File: config.mk
export PLATFORM = asap7
export DESIGN_NAME = fcs_append_parallel
export DESIGN_NICKNAME = d
export VERILOG_FILES = /design/src/rtl/fcs_append_parallel.sv
export SDC_FILE = /design/constraint.sdc
export NUM_CORES = 1
export LEC_CHECK = 0
export BUFFER_PORTS_ARGS = -buffer_cell BUFx2_ASAP7_75t_R
export CORE_ASPECT_RATIO = 0.5
export CORE_MARGIN = 1
export CORE_UTILIZATION = 25
export CORNER = TC
export DETAILED_ROUTE_END_ITERATION = 16
export HOLD_SLACK_MARGIN = 3.0
export PLACE_DENSITY = 0.5
export RECOVER_POWER = 25
export SYNTH_ARGS = -nofsm -noshare
export SYNTH_HDL_FRONTEND = slang
export SYNTH_SLANG_ARGS = --single-unit
File: constraint.sdc
# times in ps, capacitances in fF
create_clock -name clk -period 930 [get_ports clk]
set_clock_uncertainty 15 [all_clocks]
set_input_delay 0 -clock clk [delete_from_list [all_inputs] [get_ports clk]]
set_output_delay 0 -clock clk [all_outputs]
set_load 1 [all_outputs]
File: src/rtl/fcs_append_parallel.sv
`timescale 1ns/1ps
// Transmit-side Ethernet FCS inserter: forwards a frame byte stream, zero-pads it to MIN_LEN
// bytes, then appends the inverted reflected CRC-32 (low byte first) behind a single output stage.
module fcs_append_parallel #(
  parameter int MIN_LEN = 60
) (
  input  logic       clk,
  input  logic       reset,
  input  logic       in_valid,
  output logic       in_ready,
  input  logic [7:0] in_data,
  input  logic       in_sof,
  input  logic       in_eof,
  output logic       out_valid,
  input  logic       out_ready,
  output logic [7:0] out_data,
  output logic       out_sof,
  output logic       out_eof,
  output logic       frame_abort
);
  localparam int CW = (MIN_LEN < 1) ? 1 : $clog2(MIN_LEN + 1);
  localparam logic [CW-1:0] MIN_CNT  = CW'(MIN_LEN);
  localparam logic [31:0]   CRC_INIT = 32'hFFFF_FFFF;
  localparam logic [31:0]   CRC_POLY = 32'hEDB8_8320;

  typedef enum logic [1:0] {ST_IDLE, ST_PAYLOAD, ST_PAD, ST_FCS} state_t;

  state_t          state_q, state_d;
  logic            out_valid_q, out_valid_d;
  logic [7:0]      out_data_q, out_data_d;
  logic            out_sof_q, out_sof_d;
  logic            out_eof_q, out_eof_d;
  logic            frame_abort_q, frame_abort_d;
  logic [31:0]     crc_q, crc_d;
  logic [CW-1:0]   byte_cnt_q, byte_cnt_d;
  logic [1:0]      idx_q, idx_d;

  logic            load, accept, start, fwd, short_frame;
  logic [CW-1:0]   in_cnt, pad_cnt;
  logic [31:0]     fcs;

  function automatic logic [31:0] crc_byte(input logic [31:0] crc, input logic [7:0] data);
    logic [31:0] c;
    c = crc ^ {24'd0, data};
    for (int i = 0; i < 8; i++) begin
      c = c[0] ? ((c >> 1) ^ CRC_POLY) : (c >> 1);
    end
    return c;
  endfunction

  // Byte count saturates at MIN_LEN so long frames never overflow it.
  function automatic logic [CW-1:0] cnt_inc(input logic [CW-1:0] c);
    return (c >= MIN_CNT) ? c : c + 1'b1;
  endfunction

  assign load        = !out_valid_q || out_ready;
  assign in_ready    = ((state_q == ST_IDLE) || (state_q == ST_PAYLOAD)) && load;
  assign accept      = in_valid && in_ready;
  assign start       = accept && in_sof;
  assign fwd         = accept && !in_sof && (state_q == ST_PAYLOAD);
  assign in_cnt      = cnt_inc(start ? '0 : byte_cnt_q);
  assign pad_cnt     = byte_cnt_q + 1'b1;
  assign short_frame = in_cnt < MIN_CNT;
  assign fcs         = ~crc_q;

  always_ff @(posedge clk) begin
    if (!reset) begin
      state_q       <= ST_IDLE;
      out_valid_q   <= 1'b0;
      out_data_q    <= 8'd0;
      out_sof_q     <= 1'b0;
      out_eof_q     <= 1'b0;
      frame_abort_q <= 1'b0;
      crc_q         <= CRC_INIT;
      byte_cnt_q    <= '0;
      idx_q         <= 2'd0;
    end else begin
      state_q       <= state_d;
      out_valid_q   <= out_valid_d;
      out_data_q    <= out_data_d;
      out_sof_q     <= out_sof_d;
      out_eof_q     <= out_eof_d;
      frame_abort_q <= frame_abort_d;
      crc_q         <= crc_d;
      byte_cnt_q    <= byte_cnt_d;
      idx_q         <= idx_d;
    end
  end

  always_comb begin
    state_d = state_q;
    if (start || fwd) begin
      if (in_eof) state_d = short_frame ? ST_PAD : ST_FCS;
      else        state_d = ST_PAYLOAD;
    end else if (state_q == ST_PAD && load && pad_cnt >= MIN_CNT) begin
      state_d = ST_FCS;
    end else if (state_q == ST_FCS && load && idx_q == 2'd3) begin
      state_d = ST_IDLE;
    end
  end

  always_comb begin
    out_valid_d   = out_valid_q;
    out_data_d    = out_data_q;
    out_sof_d     = out_sof_q;
    out_eof_d     = out_eof_q;
    frame_abort_d = 1'b0;
    crc_d         = crc_q;
    byte_cnt_d    = byte_cnt_q;
    idx_d         = idx_q;
    if (load) begin
      out_valid_d = 1'b0;
      out_sof_d   = 1'b0;
      out_eof_d   = 1'b0;
    end
    if (start || fwd) begin
      // A restart mid-frame drops the old frame; the CRC is reseeded from init.
      out_valid_d   = 1'b1;
      out_data_d    = in_data;
      out_sof_d     = start;
      crc_d         = crc_byte(start ? CRC_INIT : crc_q, in_data);
      byte_cnt_d    = in_cnt;
      frame_abort_d = start && (state_q == ST_PAYLOAD);
    end else if (state_q == ST_PAD && load) begin
      out_valid_d = 1'b1;
      out_data_d  = 8'h00;
      crc_d       = crc_byte(crc_q, 8'h00);
      byte_cnt_d  = pad_cnt;
    end else if (state_q == ST_FCS && load) begin
      out_valid_d = 1'b1;
      out_data_d  = fcs[{idx_q, 3'b000} +: 8];
      out_eof_d   = (idx_q == 2'd3);
      idx_d       = idx_q + 2'd1;
      if (idx_q == 2'd3) begin
        crc_d      = CRC_INIT;
        byte_cnt_d = '0;
      end
    end
  end

  assign out_valid   = out_valid_q;
  assign out_data    = out_data_q;
  assign out_sof     = out_sof_q;
  assign out_eof     = out_eof_q;
  assign frame_abort = frame_abort_q;

endmodule
File: asap7_excerpts/config.mk
# From asap7/config.mk (excerpt)
# A value set with ?= is a default, which the design's own settings replace.
export DONT_USE_CELLS          = *x1p*_ASAP7* *xp*_ASAP7*
export DONT_USE_CELLS          += SDF* ICG*
export MIN_ROUTING_LAYER       ?= M2
export MIN_CLK_ROUTING_LAYER   ?= M4
export MAX_ROUTING_LAYER       ?= M7
File: asap7_excerpts/tech.lef
# From asap7/lef/asap7_tech_1x_201209.lef (excerpt)
LAYER M1
  TYPE ROUTING ;
  DIRECTION VERTICAL ;
  PITCH 0.036 ;
  WIDTH 0.018 ;
END M1
LAYER M2
  TYPE ROUTING ;
  DIRECTION HORIZONTAL ;
  WIDTH 0.018 ;
  PITCH 0.045 0.036 ;
END M2
LAYER M3
  TYPE ROUTING ;
  DIRECTION VERTICAL ;
  PITCH 0.036 ;
  WIDTH 0.018 ;
END M3
LAYER M4
  TYPE ROUTING ;
  DIRECTION HORIZONTAL ;
  PITCH 0.048 ;
  WIDTH 0.024 ;
END M4
LAYER M5
  TYPE ROUTING ;
  DIRECTION VERTICAL ;
  PITCH 0.048 ;
  WIDTH 0.024 ;
END M5
LAYER M6
  TYPE ROUTING ;
  DIRECTION HORIZONTAL ;
  PITCH 0.064 ;
  WIDTH 0.032 ;
END M6
LAYER M7
  TYPE ROUTING ;
  DIRECTION VERTICAL ;
  PITCH 0.064 ;
  WIDTH 0.032 ;
  TYPE ROUTING ;
  DIRECTION VERTICAL ;
END M7
# From asap7/lef/asap7sc7p5t_28_R_1x_220121a.lef (excerpt)
SITE asap7sc7p5t
  CLASS CORE ;
  SIZE 0.054 BY 0.270 ;
END asap7sc7p5t
File: asap7_excerpts/setRC.tcl
# From asap7/setRC.tcl (excerpt)
# Resistance in kohm and capacitance in fF, per um of wire. Final timing uses extracted values instead.
set_layer_rc -layer M2 -resistance 4.62311E-02 -capacitance 1.84542E-01
set_layer_rc -layer M3 -resistance 3.63251E-02 -capacitance 1.53955E-01
set_layer_rc -layer M4 -resistance 2.03083E-02 -capacitance 1.89434E-01
set_layer_rc -layer M5 -resistance 1.93005E-02 -capacitance 1.71593E-01
set_layer_rc -layer M6 -resistance 1.18619E-02 -capacitance 1.76146E-01
set_layer_rc -layer M7 -resistance 1.25311E-02 -capacitance 1.47030E-01
set_wire_rc -signal -resistance 3.23151E-02 -capacitance 1.73323E-01
set_wire_rc -clock -resistance 5.13971E-02 -capacitance 1.44549E-01
File: asap7_excerpts/cells.lib
/* An excerpt, not the whole library; the values are those that the flow read. It holds, for a
   selection of cell families, the type with the most total area after synthesis of the first run.
   It also covers part of the worst setup path after layout of the first run. Delay tables are given
   for some arcs of that path, cut to the rows and columns near its slews and loads. Where several
   tables fit an arc's edges, the slowest sets its delay; tables that set no delay on this path are
   left out. Units and nominal conditions, the same in each file, are given once. Everything else is
   left out. */
/* asap7/lib/NLDM/asap7sc7p5t_AO_RVT_TT_nldm_211120.lib.gz */
library (asap7sc7p5t_AO_RVT_TT_nldm_211120) {
  delay_model : table_lookup;
  capacitive_load_unit (1,ff);
  leakage_power_unit : "1pW";
  time_unit : "1ps";
  voltage_unit : "1V";
  input_threshold_pct_fall : 50;
  input_threshold_pct_rise : 50;
  nom_temperature : 25;
  nom_voltage : 0.7;
  output_threshold_pct_fall : 50;
  output_threshold_pct_rise : 50;
  slew_lower_threshold_pct_fall : 10;
  slew_lower_threshold_pct_rise : 10;
  slew_upper_threshold_pct_fall : 90;
  slew_upper_threshold_pct_rise : 90;
  operating_conditions (PVT_0P7V_25C) {
    process : 1;
    temperature : 25;
    voltage : 0.7;
  }
  lu_table_template (delay_template_7x7_x1) {
    variable_1 : input_net_transition;
    variable_2 : total_output_net_capacitance;
  }
  cell (AO221x2_ASAP7_75t_R) {
    area : 0.16038;
    pin (Y) {
      direction : output;
      function : "(A1 * A2) + (B1 * B2) + (C)";
      timing () {
        related_pin : "B1";
        timing_sense : positive_unate;
        timing_type : combinational;
        when : "(A1 * !A2 * B2 * !C)";
        cell_fall (delay_template_7x7_x1) {
          index_1 ("10, 20");
          index_2 ("1.44, 2.88");
          values ( \
            "34.7645, 38.9003", \
            "37.4379, 41.5755" \
          );
        }
      }
    }
    pin (A1) {
      direction : input;
      capacitance : 0.47135;
      rise_capacitance : 0.464397;
      fall_capacitance : 0.47135;
    }
    pin (A2) {
      direction : input;
      capacitance : 0.437134;
      rise_capacitance : 0.435145;
      fall_capacitance : 0.437134;
    }
    pin (B1) {
      direction : input;
      capacitance : 0.517559;
      rise_capacitance : 0.51737;
      fall_capacitance : 0.517559;
    }
    pin (B2) {
      direction : input;
      capacitance : 0.484716;
      rise_capacitance : 0.484716;
      fall_capacitance : 0.479205;
    }
    pin (C) {
      direction : input;
      capacitance : 0.481283;
      rise_capacitance : 0.474707;
      fall_capacitance : 0.481283;
    }
  }
}
/* asap7/lib/NLDM/asap7sc7p5t_OA_RVT_TT_nldm_211120.lib.gz */
library (asap7sc7p5t_OA_RVT_TT_nldm_211120) {
  lu_table_template (delay_template_7x7_x1) {
    variable_1 : input_net_transition;
    variable_2 : total_output_net_capacitance;
  }
  cell (OA211x2_ASAP7_75t_R) {
    area : 0.11664;
    pin (Y) {
      direction : output;
      function : "(A1 * B * C) + (A2 * B * C)";
      timing () {
        related_pin : "C";
        timing_sense : positive_unate;
        timing_type : combinational;
        when : "(A1 * !A2 * B)";
        cell_fall (delay_template_7x7_x1) {
          index_1 ("20, 40, 80");
          index_2 ("11.52, 23.04, 46.08");
          values ( \
            "63.5739, 83.2778, 121.158", \
            "71.2397, 90.9592, 128.84", \
            "85.6907, 105.414, 143.32" \
          );
        }
      }
    }
    pin (A1) {
      direction : input;
      capacitance : 0.488092;
      rise_capacitance : 0.483123;
      fall_capacitance : 0.488092;
    }
    pin (A2) {
      direction : input;
      capacitance : 0.516908;
      rise_capacitance : 0.516651;
      fall_capacitance : 0.516908;
    }
    pin (B) {
      direction : input;
      capacitance : 0.393812;
      rise_capacitance : 0.393812;
      fall_capacitance : 0.387549;
    }
    pin (C) {
      direction : input;
      capacitance : 0.404454;
      rise_capacitance : 0.404454;
      fall_capacitance : 0.395856;
    }
  }
  cell (OA21x2_ASAP7_75t_R) {
    area : 0.10206;
    leakage_power () {
      value : 177.822;
    }
    pin (Y) {
      direction : output;
      function : "(A1 * B) + (A2 * B)";
    }
    pin (A1) {
      direction : input;
      capacitance : 0.554684;
      rise_capacitance : 0.547145;
      fall_capacitance : 0.554684;
    }
    pin (A2) {
      direction : input;
      capacitance : 0.584891;
      rise_capacitance : 0.583924;
      fall_capacitance : 0.584891;
    }
    pin (B) {
      direction : input;
      capacitance : 0.572654;
      rise_capacitance : 0.572654;
      fall_capacitance : 0.565111;
    }
  }
}
/* asap7/lib/NLDM/asap7sc7p5t_SEQ_RVT_TT_nldm_220123.lib */
library (asap7sc7p5t_SEQ_RVT_TT_nldm_220123) {
  lu_table_template (delay_template_7x7) {
    variable_1 : input_net_transition;
    variable_2 : total_output_net_capacitance;
  }
  cell (DFFHQNx1_ASAP7_75t_R) {
    area : 0.2916;
    leakage_power () {
      value : 229.737;
    }
    pin (QN) {
      direction : output;
      function : "IQN";
      timing () {
        related_pin : "CLK";
        timing_sense : non_unate;
        timing_type : rising_edge;
        cell_fall (delay_template_7x7) {
          index_1 ("20, 40");
          index_2 ("1.44, 2.88, 5.76, 11.52");
          values ( \
            "55.6394, 63.9543, 76.3841, 97.0178", \
            "61.2689, 69.5821, 82.014, 102.663" \
          );
        }
      }
    }
    pin (CLK) {
      direction : input;
      capacitance : 0.474736;
      rise_capacitance : 0.474467;
      fall_capacitance : 0.474736;
    }
    pin (D) {
      direction : input;
      capacitance : 0.558822;
      rise_capacitance : 0.558822;
      fall_capacitance : 0.555706;
    }
    ff (IQN,IQNN) {
      clocked_on : "CLK";
      next_state : "!D";
    }
  }
}
/* asap7/lib/NLDM/asap7sc7p5t_SIMPLE_RVT_TT_nldm_211120.lib.gz */
library (asap7sc7p5t_SIMPLE_RVT_TT_nldm_211120) {
  lu_table_template (delay_template_7x7_x1) {
    variable_1 : input_net_transition;
    variable_2 : total_output_net_capacitance;
  }
  cell (NAND2x1_ASAP7_75t_R) {
    area : 0.08748;
    pin (Y) {
      direction : output;
      function : "(!A) + (!B)";
      timing () {
        related_pin : "B";
        timing_sense : negative_unate;
        timing_type : combinational;
        cell_rise (delay_template_7x7_x1) {
          index_1 ("20, 40, 80");
          index_2 ("2.88, 5.76");
          values ( \
            "22.6515, 34.1504", \
            "29.8862, 41.8162", \
            "40.686, 55.8825" \
          );
        }
      }
    }
    pin (A) {
      direction : input;
      capacitance : 0.990183;
      rise_capacitance : 0.990183;
      fall_capacitance : 0.953971;
    }
    pin (B) {
      direction : input;
      capacitance : 0.990331;
      rise_capacitance : 0.988843;
      fall_capacitance : 0.990331;
    }
  }
  cell (NAND2x2_ASAP7_75t_R) {
    area : 0.1458;
    pin (Y) {
      direction : output;
      function : "(!A) + (!B)";
      timing () {
        related_pin : "B";
        timing_sense : negative_unate;
        timing_type : combinational;
        cell_rise (delay_template_7x7_x1) {
          index_1 ("40, 80");
          index_2 ("23.04, 46.08, 92.16");
          values ( \
            "64.8345, 110.384, 201.503", \
            "79.8764, 125.16, 216.191" \
          );
        }
      }
    }
    pin (A) {
      direction : input;
      capacitance : 1.92205;
      rise_capacitance : 1.92205;
      fall_capacitance : 1.84754;
    }
    pin (B) {
      direction : input;
      capacitance : 2.03952;
      rise_capacitance : 2.03814;
      fall_capacitance : 2.03952;
    }
  }
  cell (NAND3x1_ASAP7_75t_R) {
    area : 0.16038;
    pin (Y) {
      direction : output;
      function : "(!A) + (!B) + (!C)";
      timing () {
        related_pin : "A";
        timing_sense : negative_unate;
        timing_type : combinational;
        cell_fall (delay_template_7x7_x1) {
          index_1 ("80, 160");
          index_2 ("1.44, 2.88");
          values ( \
            "20.8201, 29.0211", \
            "25.0637, 36.195" \
          );
        }
      }
    }
    pin (A) {
      direction : input;
      capacitance : 1.29358;
      rise_capacitance : 1.29249;
      fall_capacitance : 1.29358;
    }
    pin (B) {
      direction : input;
      capacitance : 1.26033;
      rise_capacitance : 1.26033;
      fall_capacitance : 1.20717;
    }
    pin (C) {
      direction : input;
      capacitance : 1.208;
      rise_capacitance : 1.208;
      fall_capacitance : 1.14982;
    }
  }
  cell (XNOR2x2_ASAP7_75t_R) {
    area : 0.16038;
    leakage_power () {
      value : 236.537;
    }
    pin (Y) {
      direction : output;
      function : "(A * B) + (!A * !B)";
      timing () {
        related_pin : "B";
        timing_sense : negative_unate;
        timing_type : combinational;
        when : "!A";
        cell_fall (delay_template_7x7_x1) {
          index_1 ("10, 20, 40");
          index_2 ("1.44, 2.88, 5.76");
          values ( \
            "35.6131, 39.2336, 45.1802", \
            "38.2382, 41.883, 47.8217", \
            "42.1618, 45.8018, 51.7357" \
          );
        }
      }
    }
    pin (A) {
      direction : input;
      capacitance : 0.972655;
      rise_capacitance : 0.968393;
      fall_capacitance : 0.972655;
    }
    pin (B) {
      direction : input;
      capacitance : 0.940348;
      rise_capacitance : 0.940348;
      fall_capacitance : 0.83577;
    }
  }
}
Use of the excerpt's cells after synthesis of the first run.
Cells by type: XNOR2x2 (count 106, total area 17.000 um2); DFFHQNx1 (count 54, total area 15.746 um2); OA21x2 (count 38, total area 3.878 um2); NAND2x1 (count 44, total area 3.849 um2); OA211x2 (count 15, total area 1.750 um2); NAND3x1 (count 2, total area 0.321 um2); NAND2x2 (count 2, total area 0.292 um2); AO221x2 (count 1, total area 0.160 um2); other types (25) (count 308, total area 30.866 um2); all cells (count 570, total area 73.862 um2).

Slew, load and delay along the final worst setup path of the first run. Extracted parasitics: loads include the wires, and delays are computed at the effective capacitance, not at the whole load.

Path kind: reg2reg. Clock arrival at the launching flip-flop: 51.4 ps.

Arcs: DFFHQNx1 (arc CLK to QN, edges rise to fall, input wire delay 0.0 ps, slew at the input 21.5 ps, output load 3.77 fF, arc delay 68.0 ps); OA211x2 (arc C to Y, edges fall to fall, input wire delay 0.4 ps, slew at the input 42.1 ps, output load 13.34 fF, arc delay 73.8 ps); NAND2x2 (arc B to Y, edges fall to rise, input wire delay 1.7 ps, slew at the input 58.3 ps, output load 25.71 fF, arc delay 72.9 ps); NAND3x1 (arc A to Y, edges rise to fall, input wire delay 7.4 ps, slew at the input 134.4 ps, output load 2.35 fF, arc delay 30.1 ps); NAND2x1 (arc B to Y, edges fall to rise, input wire delay 0.2 ps, slew at the input 42.2 ps, output load 3.08 fF, arc delay 31.2 ps); XNOR2x2 (arc B to Y, edges rise to fall, input wire delay 0.3 ps, slew at the input 37.2 ps, output load 1.80 fF, arc delay 42.4 ps); XNOR2x1 (arc B to Y, edges fall to fall, input wire delay 0.2 ps, slew at the input 13.4 ps, output load 0.61 fF, arc delay 20.0 ps); AO221x2 (arc B1 to Y, edges fall to fall, input wire delay 0.0 ps, slew at the input 11.2 ps, output load 0.61 fF, arc delay 32.7 ps).

Data arrival time: 432.9 ps. Data required time: 962.5 ps. Slack: 529.5 ps.

==> run metrics, run 1 <==
status finished, final reports clean; worst hold start in_data[6]; half-perimeter wire length after detailed placement between 1 and 1.5 mm; area delta synth->final 4.994%; class of the most critical setup path reg2reg; Slowest cell on crit path OA211x2; endpoint arrival time on the critical path 433 ps; number of warnings reported in the yosys synthesis log 1; overall fraction of global-route tracks in use 6.202%; Antenna Diode Count 0; launching instance or port of the critical path state_q[1]$_SDFFE_PN0P_; starting density of the core around a quarter; Die H 14.15 um; worst slew pin tran approximately 180 ps; pin count of the biggest net entering global routing 50; Final GP Congestion 0.5736; number of H-tree levels 2; Slew Limit Fails 0; cell count after synthesis 570; Reg2Reg Capture Point crc_q[24]$_SDFFE_PN1P_; number of gates resized after cts 0; TritonCTS Sinks 54; Syn Area/Cell between 0.1 and 0.15 um2; Slew headroom 42.59%; clock tree root driver cell BUFx8; synthesis-stage register bit count 54; number of iterations in the first detailed-routing pass 4; Port Buf Inserts 26; Vias 5226; ratio of cells with drive above 1 in the final layout 48.35%; instance count along the most critical hold path 4; highest clock rate 2.497 GHz; leading cell types by total area after synthesis XNOR2x2, DFFHQNx1, OA21x2; TritonCTS Buffers 5; wire length of the first global-routing pass 2.786 mm; average via count per standard cell 7.882; part of the Yosys area used for sequential elements approximately a fifth; clock latency on the worst-skew pair 53 ps; number of standard-cell rows in the floorplan 44; leakage power figure around 66 nW; final worst path period share 43.06%; post-detailed-route wirelength per cell 2.867 um; flop-to-flop setup slack 530 ps; Critical Path End Type register; critical path launch point type register; Routed Antenna Nets 0; Longest Clk Path Bufs 2; final net count 589; floorplan die area between 300 and 400 um2; die span in x 26.31 um; final critical path time including I/O delays and setup 400.5 ps; number of endpoints failing setup at the final stage 0; peak ir drop on the vdd network 0.001163 V; highest fanout seen on the critical path 26; total design power 404.6 uW; clock slew at the register clock pins of the worst setup and hold paths 23 ps; R2R Path Start state_q[1]$_SDFFE_PN0P_; capture endpoint of the worst hold path out_data[6]$_SDFFE_PN0P_; R2R depth 7; critical path, cell by cell OA211x2, NAND2x2, NAND3x1, NAND2x1, XNOR2x2, XNOR2x1, AO221x2; Synthesized Nets slightly below 600; final total negative setup slack 0 ps; final worst-path setup slack 529.5 ps; core region area 288.0 um2; data required time at the worst endpoint 962 ps; Final Routed Wirelength 1.901 mm; RSZ-0062 raised after global routing no; postcts setup bufs 0; number of max-cap violations 0; P per Cell Area approximately 5200 mW/mm2; worst hold slack after final layout 4.157 ps; slowest cell delay on critical path 74 ps; DRC 0; dpl ws 531.9 ps; cell accounting for the most synthesized area XNOR2x2; Syn Std Cell Area roughly 74 um2; remaining global-route overflow 0; clock tree from TritonCTS built; I/O pin total 27; proportion of netlist area held by the largest area contributor 23.02%; worst min-delay path category in2reg; number of global-route vias before repair 4468; library cells used by synthesis 33; number of buffers added to fix hold violations after cts 14; hold violation total from the final report 0; Iteration-0 DRC Markers approximately 110
==> metrics by stage <==
stage,util [%],instance area (um2),std cells
2_1_floorplan,-,73.86,570
3_3_place_gp,25.98,74.84,642
3_5_place_dp,25.98,74.84,642
4_1_cts,26.94,77.61,663
5_1_grt,26.92,77.55,663
6_report,26.92,77.55,663
==> cell families after synthesis <==
| group | count (synthesis) | share of synthesized area (%) |
|---|---|---|
| AOI/OAI and AO/OA | 153 | 22.96 |
| and+or+nand+nor | 144 | 18.26 |
| xor gates and xnor gates | 139 | 30.44 |
| buffers and inverters | 80 | 7.027 |
| DFF | 54 | 21.32 |
==> cells in the mapped netlist, drive strengths merged <==
cell	instances
OAI21	14
NOR3	3
OR3	17
OA211	15
AOI21	7
OR2	16
AO21	40
AO221	14
OA21	38
NAND3	3
BUF	43
NOR2	21
INV	37
AO222	5
AND4	2
XOR2	20
DFFHQN	54
AO22	2
NAND2	46
AND2	25
AO32	15
AND3	11
AOI22	3
XNOR2	119
==> per-layer routing <==
metal	global-route usage, %	routed length [um]	share of wire [%]
M2	15.86	856	45
M3	11.91	874	46
M4	1.058	136	7.2
M5	1.069	34	1.8
M6	0	0	0
M7	0	0	0
==> cells in the final DEF (no fill, tap or decap) <==
cell,synthesis,routed
OR2x2,16,16
BUFx3,8,1
XNOR2x1,13,13
NOR2x1,21,21
XOR2x2,20,20
OA21x2,38,38
XNOR2x2,106,106
NAND2x1,44,44
INVx1,37,37
AO221x2,1,1
AO21x1,40,40
NAND2x2,2,2
AO222x2,5,5
AOI21x1,7,7
BUFx2,29,40
BUFx24,0,2
NAND3x2,1,1
AND3x1,10,10
AND2x2,24,25
AO22x1,2,2
NAND3x1,2,2
BUFx8,0,5
AO32x1,15,15
AOI22x1,3,3
OA211x2,15,15
NOR3x1,3,3
OR3x1,17,17
AND4x1,2,2
AND3x4,1,1
OAI21x1,14,14
AO221x1,13,13
DFFHQNx1,54,54
==> flip-flops by register name (all words and copies together) (netlist names) <==
signal and flops:
byte_cnt_q 6, crc_q 32, frame_abort 1, idx_q 2, out_data 8, out_eof 1
out_sof 1, out_valid 1, state_q 2
==> critical path, delay by kind of cell, from the launching register on <==
kind	cells	cell delay, ps
simple gates	3	134
compound gates	2	107
flops	1	68
xor+xnor	2	62
==> layout make-up <==
| class | instances | area, um2 |
|---|---|---|
| inverters | 37 | 1.618 |
| flip-flops and latches | 54 | 15.75 |
| well taps | 88 | 2.566 |
| multi-input cells | 436 | 52.87 |
| repair buffers | 41 | 3.003 |
| fillers | 1241 | 210.5 |
| clock buffers | 7 | 1.750 |
==> power by group <==
part           total, mW  internal (mW)  switching, mW
logic              0.240          0.142         0.0979
clock network     0.0657         0.0399         0.0258
registers         0.0989         0.0830         0.0159
==> worst max-delay path by stage <==
stage                             end  slack (ps)  cells past startpoint
6_report       crc_q[24]$_SDFFE_PN1P_         530                      7
5_1_grt         crc_q[6]$_SDFFE_PN1P_         519                      7
4_1_cts        crc_q[24]$_SDFFE_PN1P_         533                      7
3_5_place_dp   crc_q[20]$_SDFFE_PN1P_         532                      7
3_3_place_gp    crc_q[4]$_SDFFE_PN1P_         535                      6
2_1_floorplan  crc_q[25]$_SDFFE_PN1P_         593                      8
No activity file was read; power rests on OpenSTA's default activity.
==> inputs of run 2 (changes only) <==
--- a/config.mk
+++ b/config.mk
@@ -5,6 +5,7 @@
 export SDC_FILE = /design/constraint.sdc
 export NUM_CORES = 1
 export LEC_CHECK = 0
+export ABC_AREA = 1
 export BUFFER_PORTS_ARGS = -buffer_cell BUFx2_ASAP7_75t_R
 export CORE_ASPECT_RATIO = 0.5
 export CORE_MARGIN = 1
==> constraint.sdc (replaced) <==
# times in ps, capacitances in fF
create_clock -name clk -period 376 [get_ports clk]
set_clock_uncertainty 15 [all_clocks]
set_input_delay 0 -clock clk [delete_from_list [all_inputs] [get_ports clk]]
set_output_delay 0 -clock clk [all_outputs]
set_load 1 [all_outputs]
==> run metrics, run 2 <==
class of the most critical setup path reg2reg (unchanged); routed length on M3 955 um (was 874 um); Syn Std Cell Area 73.06 um2 (was 73.86 um2); data required time at the worst endpoint 401 ps (was 962 ps); highest fanout seen on the critical path 8 (was 26); critical path launch point type register (unchanged); number of max-cap violations 0 (unchanged); library cells used by synthesis 24 (was 33); clock tree from TritonCTS built (unchanged); cell count after synthesis 603 (was 570); floorplan die area 368.8 um2 (was 372.4 um2); P per Cell Area 12810 mW/mm2 (was 5217 mW/mm2); M4 wire length 103 um (was 136 um); part of the Yosys area used for sequential elements 21.55% (was 21.32%); most common cell after layout, fill and taps aside XOR2x2 (was XNOR2x2); Slowest cell on crit path DFFHQNx1 (was OA211x2); number of H-tree levels 2 (unchanged); combinational share of power 65.6% (was 59.3%); number of global-route vias before repair 4947 (was 4468); fill cell total of the finished layout 1324 (was 1241); TritonCTS Buffers 5 (unchanged); average via count per standard cell 7.141 (was 7.882); number of iterations in the first detailed-routing pass 4 (unchanged); RSZ-0062 raised after global routing yes (was no); xor/xnor share of the synthesized area 28.82% (was 30.44%); register ranked first by flip-flop count crc_q (unchanged); Slew Limit Fails 0 (unchanged); Critical Path End Type register (unchanged); clock latency on the worst-skew pair 54 ps (was 53 ps); I/O pin total 27 (unchanged); half-perimeter wire length after detailed placement 1.405 mm (was 1.320 mm); Final Routed Wirelength 1.929 mm (was 1.901 mm); number of flip-flops in the largest register 32 (unchanged); dpl ws 1.874 ps (was 531.9 ps); Final GP Congestion 0.5820 (was 0.5736); number of endpoints failing setup at the final stage 0 (unchanged); Iteration-0 DRC Markers 66 (was 106); hold violation total from the final report 0 (unchanged); Slew headroom 42.12% (was 42.59%); clock tree root driver cell BUFx8 (unchanged); Antenna Diode Count 0 (unchanged); Post-synth top cells XOR2x2, AO21x1, INVx1 (was XNOR2x2, DFFHQNx1, NAND2x1); internal power 687.2 uW (was 265.0 uW); Port Buf Inserts 26 (unchanged); cell accounting for the most synthesized area XOR2x2 (was XNOR2x2); total design power 1.076 mW (was 404.6 uW); overall fraction of global-route tracks in use 6.405% (was 6.202%); area delta synth->final 14.99% (was 4.994%); compound-cell area share of the yosys netlist 29.34% (was 22.96%); Longest Clk Path Bufs 2 (unchanged); final worst path period share 98.88% (was 43.06%); final net count 696 (was 589); Die H 14.09 um (was 14.15 um); critical path, cell by cell OAI21x1, NOR2x2, BUFx6f, AOI21x1, XOR2x2, XOR2x2, XOR2x2, BUFx3, NOR2x1, OAI21x1, AOI21x1, OAI21x1 (was OA211x2, NAND2x2, NAND3x1, NAND2x1, XNOR2x2, XNOR2x1, AO221x2); final worst-path setup slack 4.228 ps (was 529.5 ps); worst slew pin tran 185.2 ps (was 183.7 ps); pin count of the biggest net entering global routing 39 (was 50); endpoint arrival time on the critical path 396 ps (was 433 ps); dominant combinational cell family by area after synthesis compound AO/OA/AOI/OAI gates (was XOR/XNOR gates); proportion of netlist area held by the largest area contributor 23.71% (was 23.02%); Routed Antenna Nets 0 (unchanged); ratio of cells with drive above 1 in the final layout 48.02% (was 48.35%); DRC 0 (unchanged); wire length on M2 846 um (was 856 um); switching share of total power 36.16% (was 34.48%); final critical path time including I/O delays and setup 371.8 ps (was 400.5 ps); post-detailed-route wirelength per cell 2.502 um (was 2.867 um); worst min-delay path category in2reg (unchanged); core region area 286.8 um2 (was 288.0 um2); peak ir drop on the vdd network 0.003702 V (was 0.001163 V); share of synthesized registers carrying an async set or reset 0% (unchanged); Vias 5506 (was 5226); TritonCTS Sinks 54 (unchanged); area fraction in and, or, nand and nor cells after synthesis 12.59% (was 18.26%); number of warnings reported in the yosys synthesis log 1 (unchanged); fraction of power consumed by the clock network 13.5% (was 16.2%); worst hold slack after final layout 5.045 ps (was 4.157 ps); leakage power figure 73.70 nW (was 65.64 nW); clock slew at the register clock pins of the worst setup and hold paths 23 ps (about the same); top library cells by usage in the layout, fill and taps aside XOR2x2, AO21x1, INVx1, DFFHQNx1, BUFx3 (was XNOR2x2, DFFHQNx1, NAND2x1, AO21x1, BUFx2); slowest cell delay on critical path 61 ps (was 74 ps); Syn Area/Cell 0.1212 um2 (was 0.1296 um2); starting density of the core 25.48% (was 25.64%); number of standard-cell rows in the floorplan 44 (unchanged); wire length of the first global-routing pass 2.844 mm (was 2.786 mm); net load switching power 389.2 uW (was 139.5 uW); adder and majority gate portion of the synthesized area 0% (unchanged); leading cell types by total area after synthesis XOR2x2, DFFHQNx1, AO21x1 (was XNOR2x2, DFFHQNx1, OA21x2); die span in x 26.18 um (was 26.31 um); synthesis-stage register bit count 54 (unchanged); highest clock rate 2.690 GHz (was 2.497 GHz); most frequently used flop master after synthesis DFFHQNx1 (unchanged); most numerous cell in the Yosys netlist XOR2x2 (was XNOR2x2); remaining global-route overflow 0 (unchanged); status finished, final reports clean (unchanged); Synthesized Nets 617 (was 584); part of the power in registers 20.9% (was 24.4%)
run 2: kinds of logic (layout without fill, tap and decap cells):
| family | after synthesis | count (layout) |
|---|---|---|
| buf+inv | 105 | 185 |
| flops | 54 | 54 |
| simple gates | 103 | 103 |
| xor+xnor | 131 | 131 |
| compound gates | 210 | 210 |
run 2: routing by layer:
metal | vias up | track usage, % | part of all wire, %
M3 | 207 | 13.40 | 50
M5 | 0 | 0.8594 | 1.2
M2 | 3147 | 15.30 | 44
M6 | 0 | 0 | 0
M7 | - | 0 | 0
M4 | 26 | 1.141 | 5.3
M1 | 2126 | - | -
run 2: timing repair:
item                                    in CTS  in global routing
setup buffers                                0                  2
endpoints found under the hold margin       16                  0
gates resized for setup                      1                  1
hold buffers                                21                  0
endpoints found under the setup margin       2                  6
pin swaps                                    0                  1
run 2: worst max-delay path: cells and delay by family, from the launching register on:
family,cells,cell delay (ps)
XOR/XNOR,3,126
AO/OA/AOI/OAI,5,73
flip-flops,1,61
buffers and inverters,2,48
AND/OR/NAND/NOR,2,29
run 2: power by group through the flow:
stage / clock network, mW / logic (mW) / registers, mW
2_1_floorplan: 0 / 0.587 / 0.225
3_3_place_gp: 0 / 0.698 / 0.233
3_5_place_dp: 0 / 0.699 / 0.233
4_1_cts: 0.147 / 0.705 / 0.226
5_1_grt: 0.151 / 0.734 / 0.227
6_report: 0.145 / 0.706 / 0.225
run 2: stage by stage:
stage,util [%],cells,setup TNS (ps),area (um2)
floorplan,-,603,-0.3564,73.08
global route,29.30,771,-12.26,84.01
CTS,29.24,769,0,83.84
global placement,28.08,740,0,80.51
finish,29.30,771,0,84.01
detailed placement,28.08,740,0,80.51
run 2: path summary, 6_finish.rpt:
check	start	endpoint	slack [ps]	cells after the start
setup / recovery	state_q[1]$_SDFFE_PN0P_	crc_q[23]$_SDFFE_PN1P_	4	12
hold / removal	in_data[7]	crc_q[9]$_SDFFE_PN1P_	5	5
setup reg to reg	state_q[1]$_SDFFE_PN0P_	crc_q[23]$_SDFFE_PN1P_	4	12
hold reg to reg	crc_q[30]$_SDFFE_PN1P_	crc_q[30]$_SDFFE_PN1P_	47	1
run 2: final cells by class:
class | count | area, um2 | area share (%)
Clock buffer | 6 | 1.312 | 1.562
Inverter | 70 | 3.091 | 3.679
Timing Repair Buffer | 107 | 9.127 | 10.86
Clock inverter | 2 | 0.4228 | 0.5033
Sequential cell | 54 | 15.75 | 18.74
Tap cell | 88 | 2.566 | 3.054
Multi-Input combinational cell | 444 | 51.74 | 61.59
==> inputs of run 3 (changes only) <==
--- a/config.mk
+++ b/config.mk
@@ -9,11 +9,12 @@
 export BUFFER_PORTS_ARGS = -buffer_cell BUFx2_ASAP7_75t_R
 export CORE_ASPECT_RATIO = 0.5
 export CORE_MARGIN = 1
-export CORE_UTILIZATION = 25
+export CORE_UTILIZATION = 30
 export CORNER = TC
+export CTS_CLUSTER_DIAMETER = 10
 export DETAILED_ROUTE_END_ITERATION = 16
 export HOLD_SLACK_MARGIN = 3.0
-export PLACE_DENSITY = 0.5
+export PLACE_DENSITY = 0.55
 export RECOVER_POWER = 25
 export SYNTH_ARGS = -nofsm -noshare
 export SYNTH_HDL_FRONTEND = slang
==> constraint.sdc (replaced) <==
# times in ps, capacitances in fF
create_clock -name clk -period 376 [get_ports clk]
set_clock_uncertainty 15 [all_clocks]
set_input_delay 0 -clock clk [delete_from_list [all_inputs] [get_ports clk]]
set_output_delay 0 -clock clk [all_outputs]
set_load 0.5 [all_outputs]
==> run metrics, run 3 (synthesis results as in run 2) <==
internal power 670.4 uW (was 687.2 uW); endpoint arrival time on the critical path 396 ps (about the same); Critical Path End Type register (unchanged); final worst-path setup slack 2.339 ps (was 4.228 ps); TritonCTS Buffers 5 (unchanged); Port Buf Inserts 26 (unchanged); number of max-cap violations 0 (unchanged); Inst Count DP 726 (was 740); highest fanout seen on the critical path 8 (unchanged); floorplan die area 313.7 um2 (was 368.8 um2); final critical path time including I/O delays and setup 373.7 ps (was 371.8 ps); top library cells by usage in the layout, fill and taps aside XOR2x2, AO21x1, INVx1, DFFHQNx1, OA21x2 (was XOR2x2, AO21x1, INVx1, DFFHQNx1, BUFx3); Longest Clk Path Bufs 2 (unchanged); peak ir drop on the vdd network 0.004876 V (was 0.003702 V); worst slew pin tran 184.2 ps (was 185.2 ps); wire length of the first global-routing pass 2.756 mm (was 2.844 mm); clock tree from TritonCTS built (unchanged); number of endpoints failing setup at the final stage 0 (unchanged); Die H 13.04 um (was 14.09 um); final worst path period share 99.38% (was 98.88%); net load switching power 386.0 uW (was 389.2 uW); Antenna Diode Count 0 (unchanged); Final GP Congestion 0.5664 (was 0.5820); ratio of cells with drive above 1 in the final layout 47.87% (was 48.02%); hold violation total from the final report 0 (unchanged); final cell count without fillers 761 (was 771); wire length on M2 800 um (was 846 um); worst min-delay path category in2reg (unchanged); core region area 237.9 um2 (was 286.8 um2); P per Cell Area 12710 mW/mm2 (was 12810 mW/mm2); total design power 1.056 mW (was 1.076 mW); Slew headroom 42.44% (was 42.12%); critical path launch point type register (unchanged); half-perimeter wire length after detailed placement 1.339 mm (was 1.405 mm); final total negative setup slack 0 ps (unchanged); Top Layer Used M5 (unchanged); highest clock rate 2.676 GHz (was 2.690 GHz); RSZ-0062 raised after global routing yes (unchanged); remaining global-route overflow 0 (unchanged); TritonCTS Sinks 54 (unchanged); Slew Limit Fails 0 (unchanged); placed cell areas 79.75 um2 (was 80.51 um2); starting density of the core 30.70% (was 25.48%); clock tree root driver cell BUFx8 (unchanged); number of flip-flops in the largest register 32 (unchanged); Vias 5435 (was 5506); Routed Antenna Nets 0 (unchanged); most common cell after layout, fill and taps aside XOR2x2 (unchanged); I/O pin total 27 (unchanged); final net count 694 (was 696); pin count of the biggest net entering global routing 39 (unchanged); part of the power in registers 21.3% (was 20.9%); DRC 0 (unchanged); average via count per standard cell 7.142 (was 7.141); post-detailed-route wirelength per cell 2.423 um (was 2.502 um); number of H-tree levels 2 (unchanged); clock slew at the register clock pins of the worst setup and hold paths 23 ps (about the same); combinational share of power 66.7% (was 65.6%); fraction of power consumed by the clock network 11.9% (was 13.5%); overall fraction of global-route tracks in use 7.216% (was 6.405%); clock latency on the worst-skew pair 53 ps (was 54 ps); Final Routed Wirelength 1.844 mm (was 1.929 mm); data required time at the worst endpoint 399 ps (was 401 ps); worst hold slack after final layout 2.335 ps (was 5.045 ps); final core occ 34.94% (was 29.30%); switching share of total power 36.54% (was 36.16%); die span in x 24.07 um (was 26.18 um); design area 83.14 um2 (was 84.01 um2); register ranked first by flip-flop count crc_q (unchanged); number of standard-cell rows in the floorplan 40 (was 44); class of the most critical setup path reg2reg (unchanged); status finished, final reports clean (unchanged); M4 wire length 129 um (was 103 um); leakage power figure 72.95 nW (was 73.70 nW); Iteration-0 DRC Markers 73 (was 66); area delta synth->final 13.79% (was 14.99%); number of iterations in the first detailed-routing pass 5 (was 4); dpl ws -4.478 ps (was 1.874 ps); routed length on M3 884 um (was 955 um); number of global-route vias before repair 4879 (was 4947)
## run 3: cell count changes in the layout (fill, tap and decap cells not counted)
cell	delta
INVx6	+1
BUFx3	-2
BUFx24	-1
CKINVDCx6p67	-1
BUFx10	+1
## run 3: cell type report
type	count	area [um2]
Tap cell	80	2.333
Sequential cell	54	15.75
Multi-Input combinational cell	444	51.74
Inverter	70	3.091
Timing Repair Buffer	105	8.952
Clock inverter	2	0.1895
Fill cell	1130	154.8
Clock buffer	6	1.079
## run 3: worst max-delay path, cell delays in order (launching register included)
cell and delay [ps]:
DFFHQNx1 58, OAI21x1 24, NOR2x2 21, NAND2x2 27
BUFx3 27, NAND2x1 9, XOR2x2 42, XOR2x2 33
XOR2x2 38, XOR2x2 38, AOI21x1 11, OAI21x1 13
## run 3: timing repair
action	4_1_cts	5_1_grt
pin swaps	1	8
hold endpoints to repair	16	0
setup buffers	0	5
hold buffers	22	0
setup endpoints to repair	3	10
gates resized for setup	1	1
## run 3: power by group through the flow
stage | sequential [mW] | combinational [mW] | clock, mW
floorplan | 0.225 | 0.586 | 0
global placement | 0.233 | 0.694 | 0
detailed placement | 0.232 | 0.696 | 0
CTS | 0.226 | 0.702 | 0.127
global route | 0.227 | 0.732 | 0.132
finish | 0.225 | 0.705 | 0.126
## run 3: worst paths after layout
check	start	to	slack (ps)	depth (start not counted)
worst max-delay path	out_valid$_SDFFE_PN0P_	crc_q[22]$_SDFFE_PN1P_	2	11
worst max register to register	out_valid$_SDFFE_PN0P_	crc_q[22]$_SDFFE_PN1P_	2	11
worst min register to register	crc_q[30]$_SDFFE_PN1P_	crc_q[30]$_SDFFE_PN1P_	46	1
worst min-delay path	in_data[7]	crc_q[9]$_SDFFE_PN1P_	2	5
## run 3: routing by layer
layer  GRT usage (%)  up-vias
M5             1.108        0
M2             17.32     3067
M4             1.603       27
M7                 0        -
M1                 -     2119
M6                 0        0
M3             14.76      222
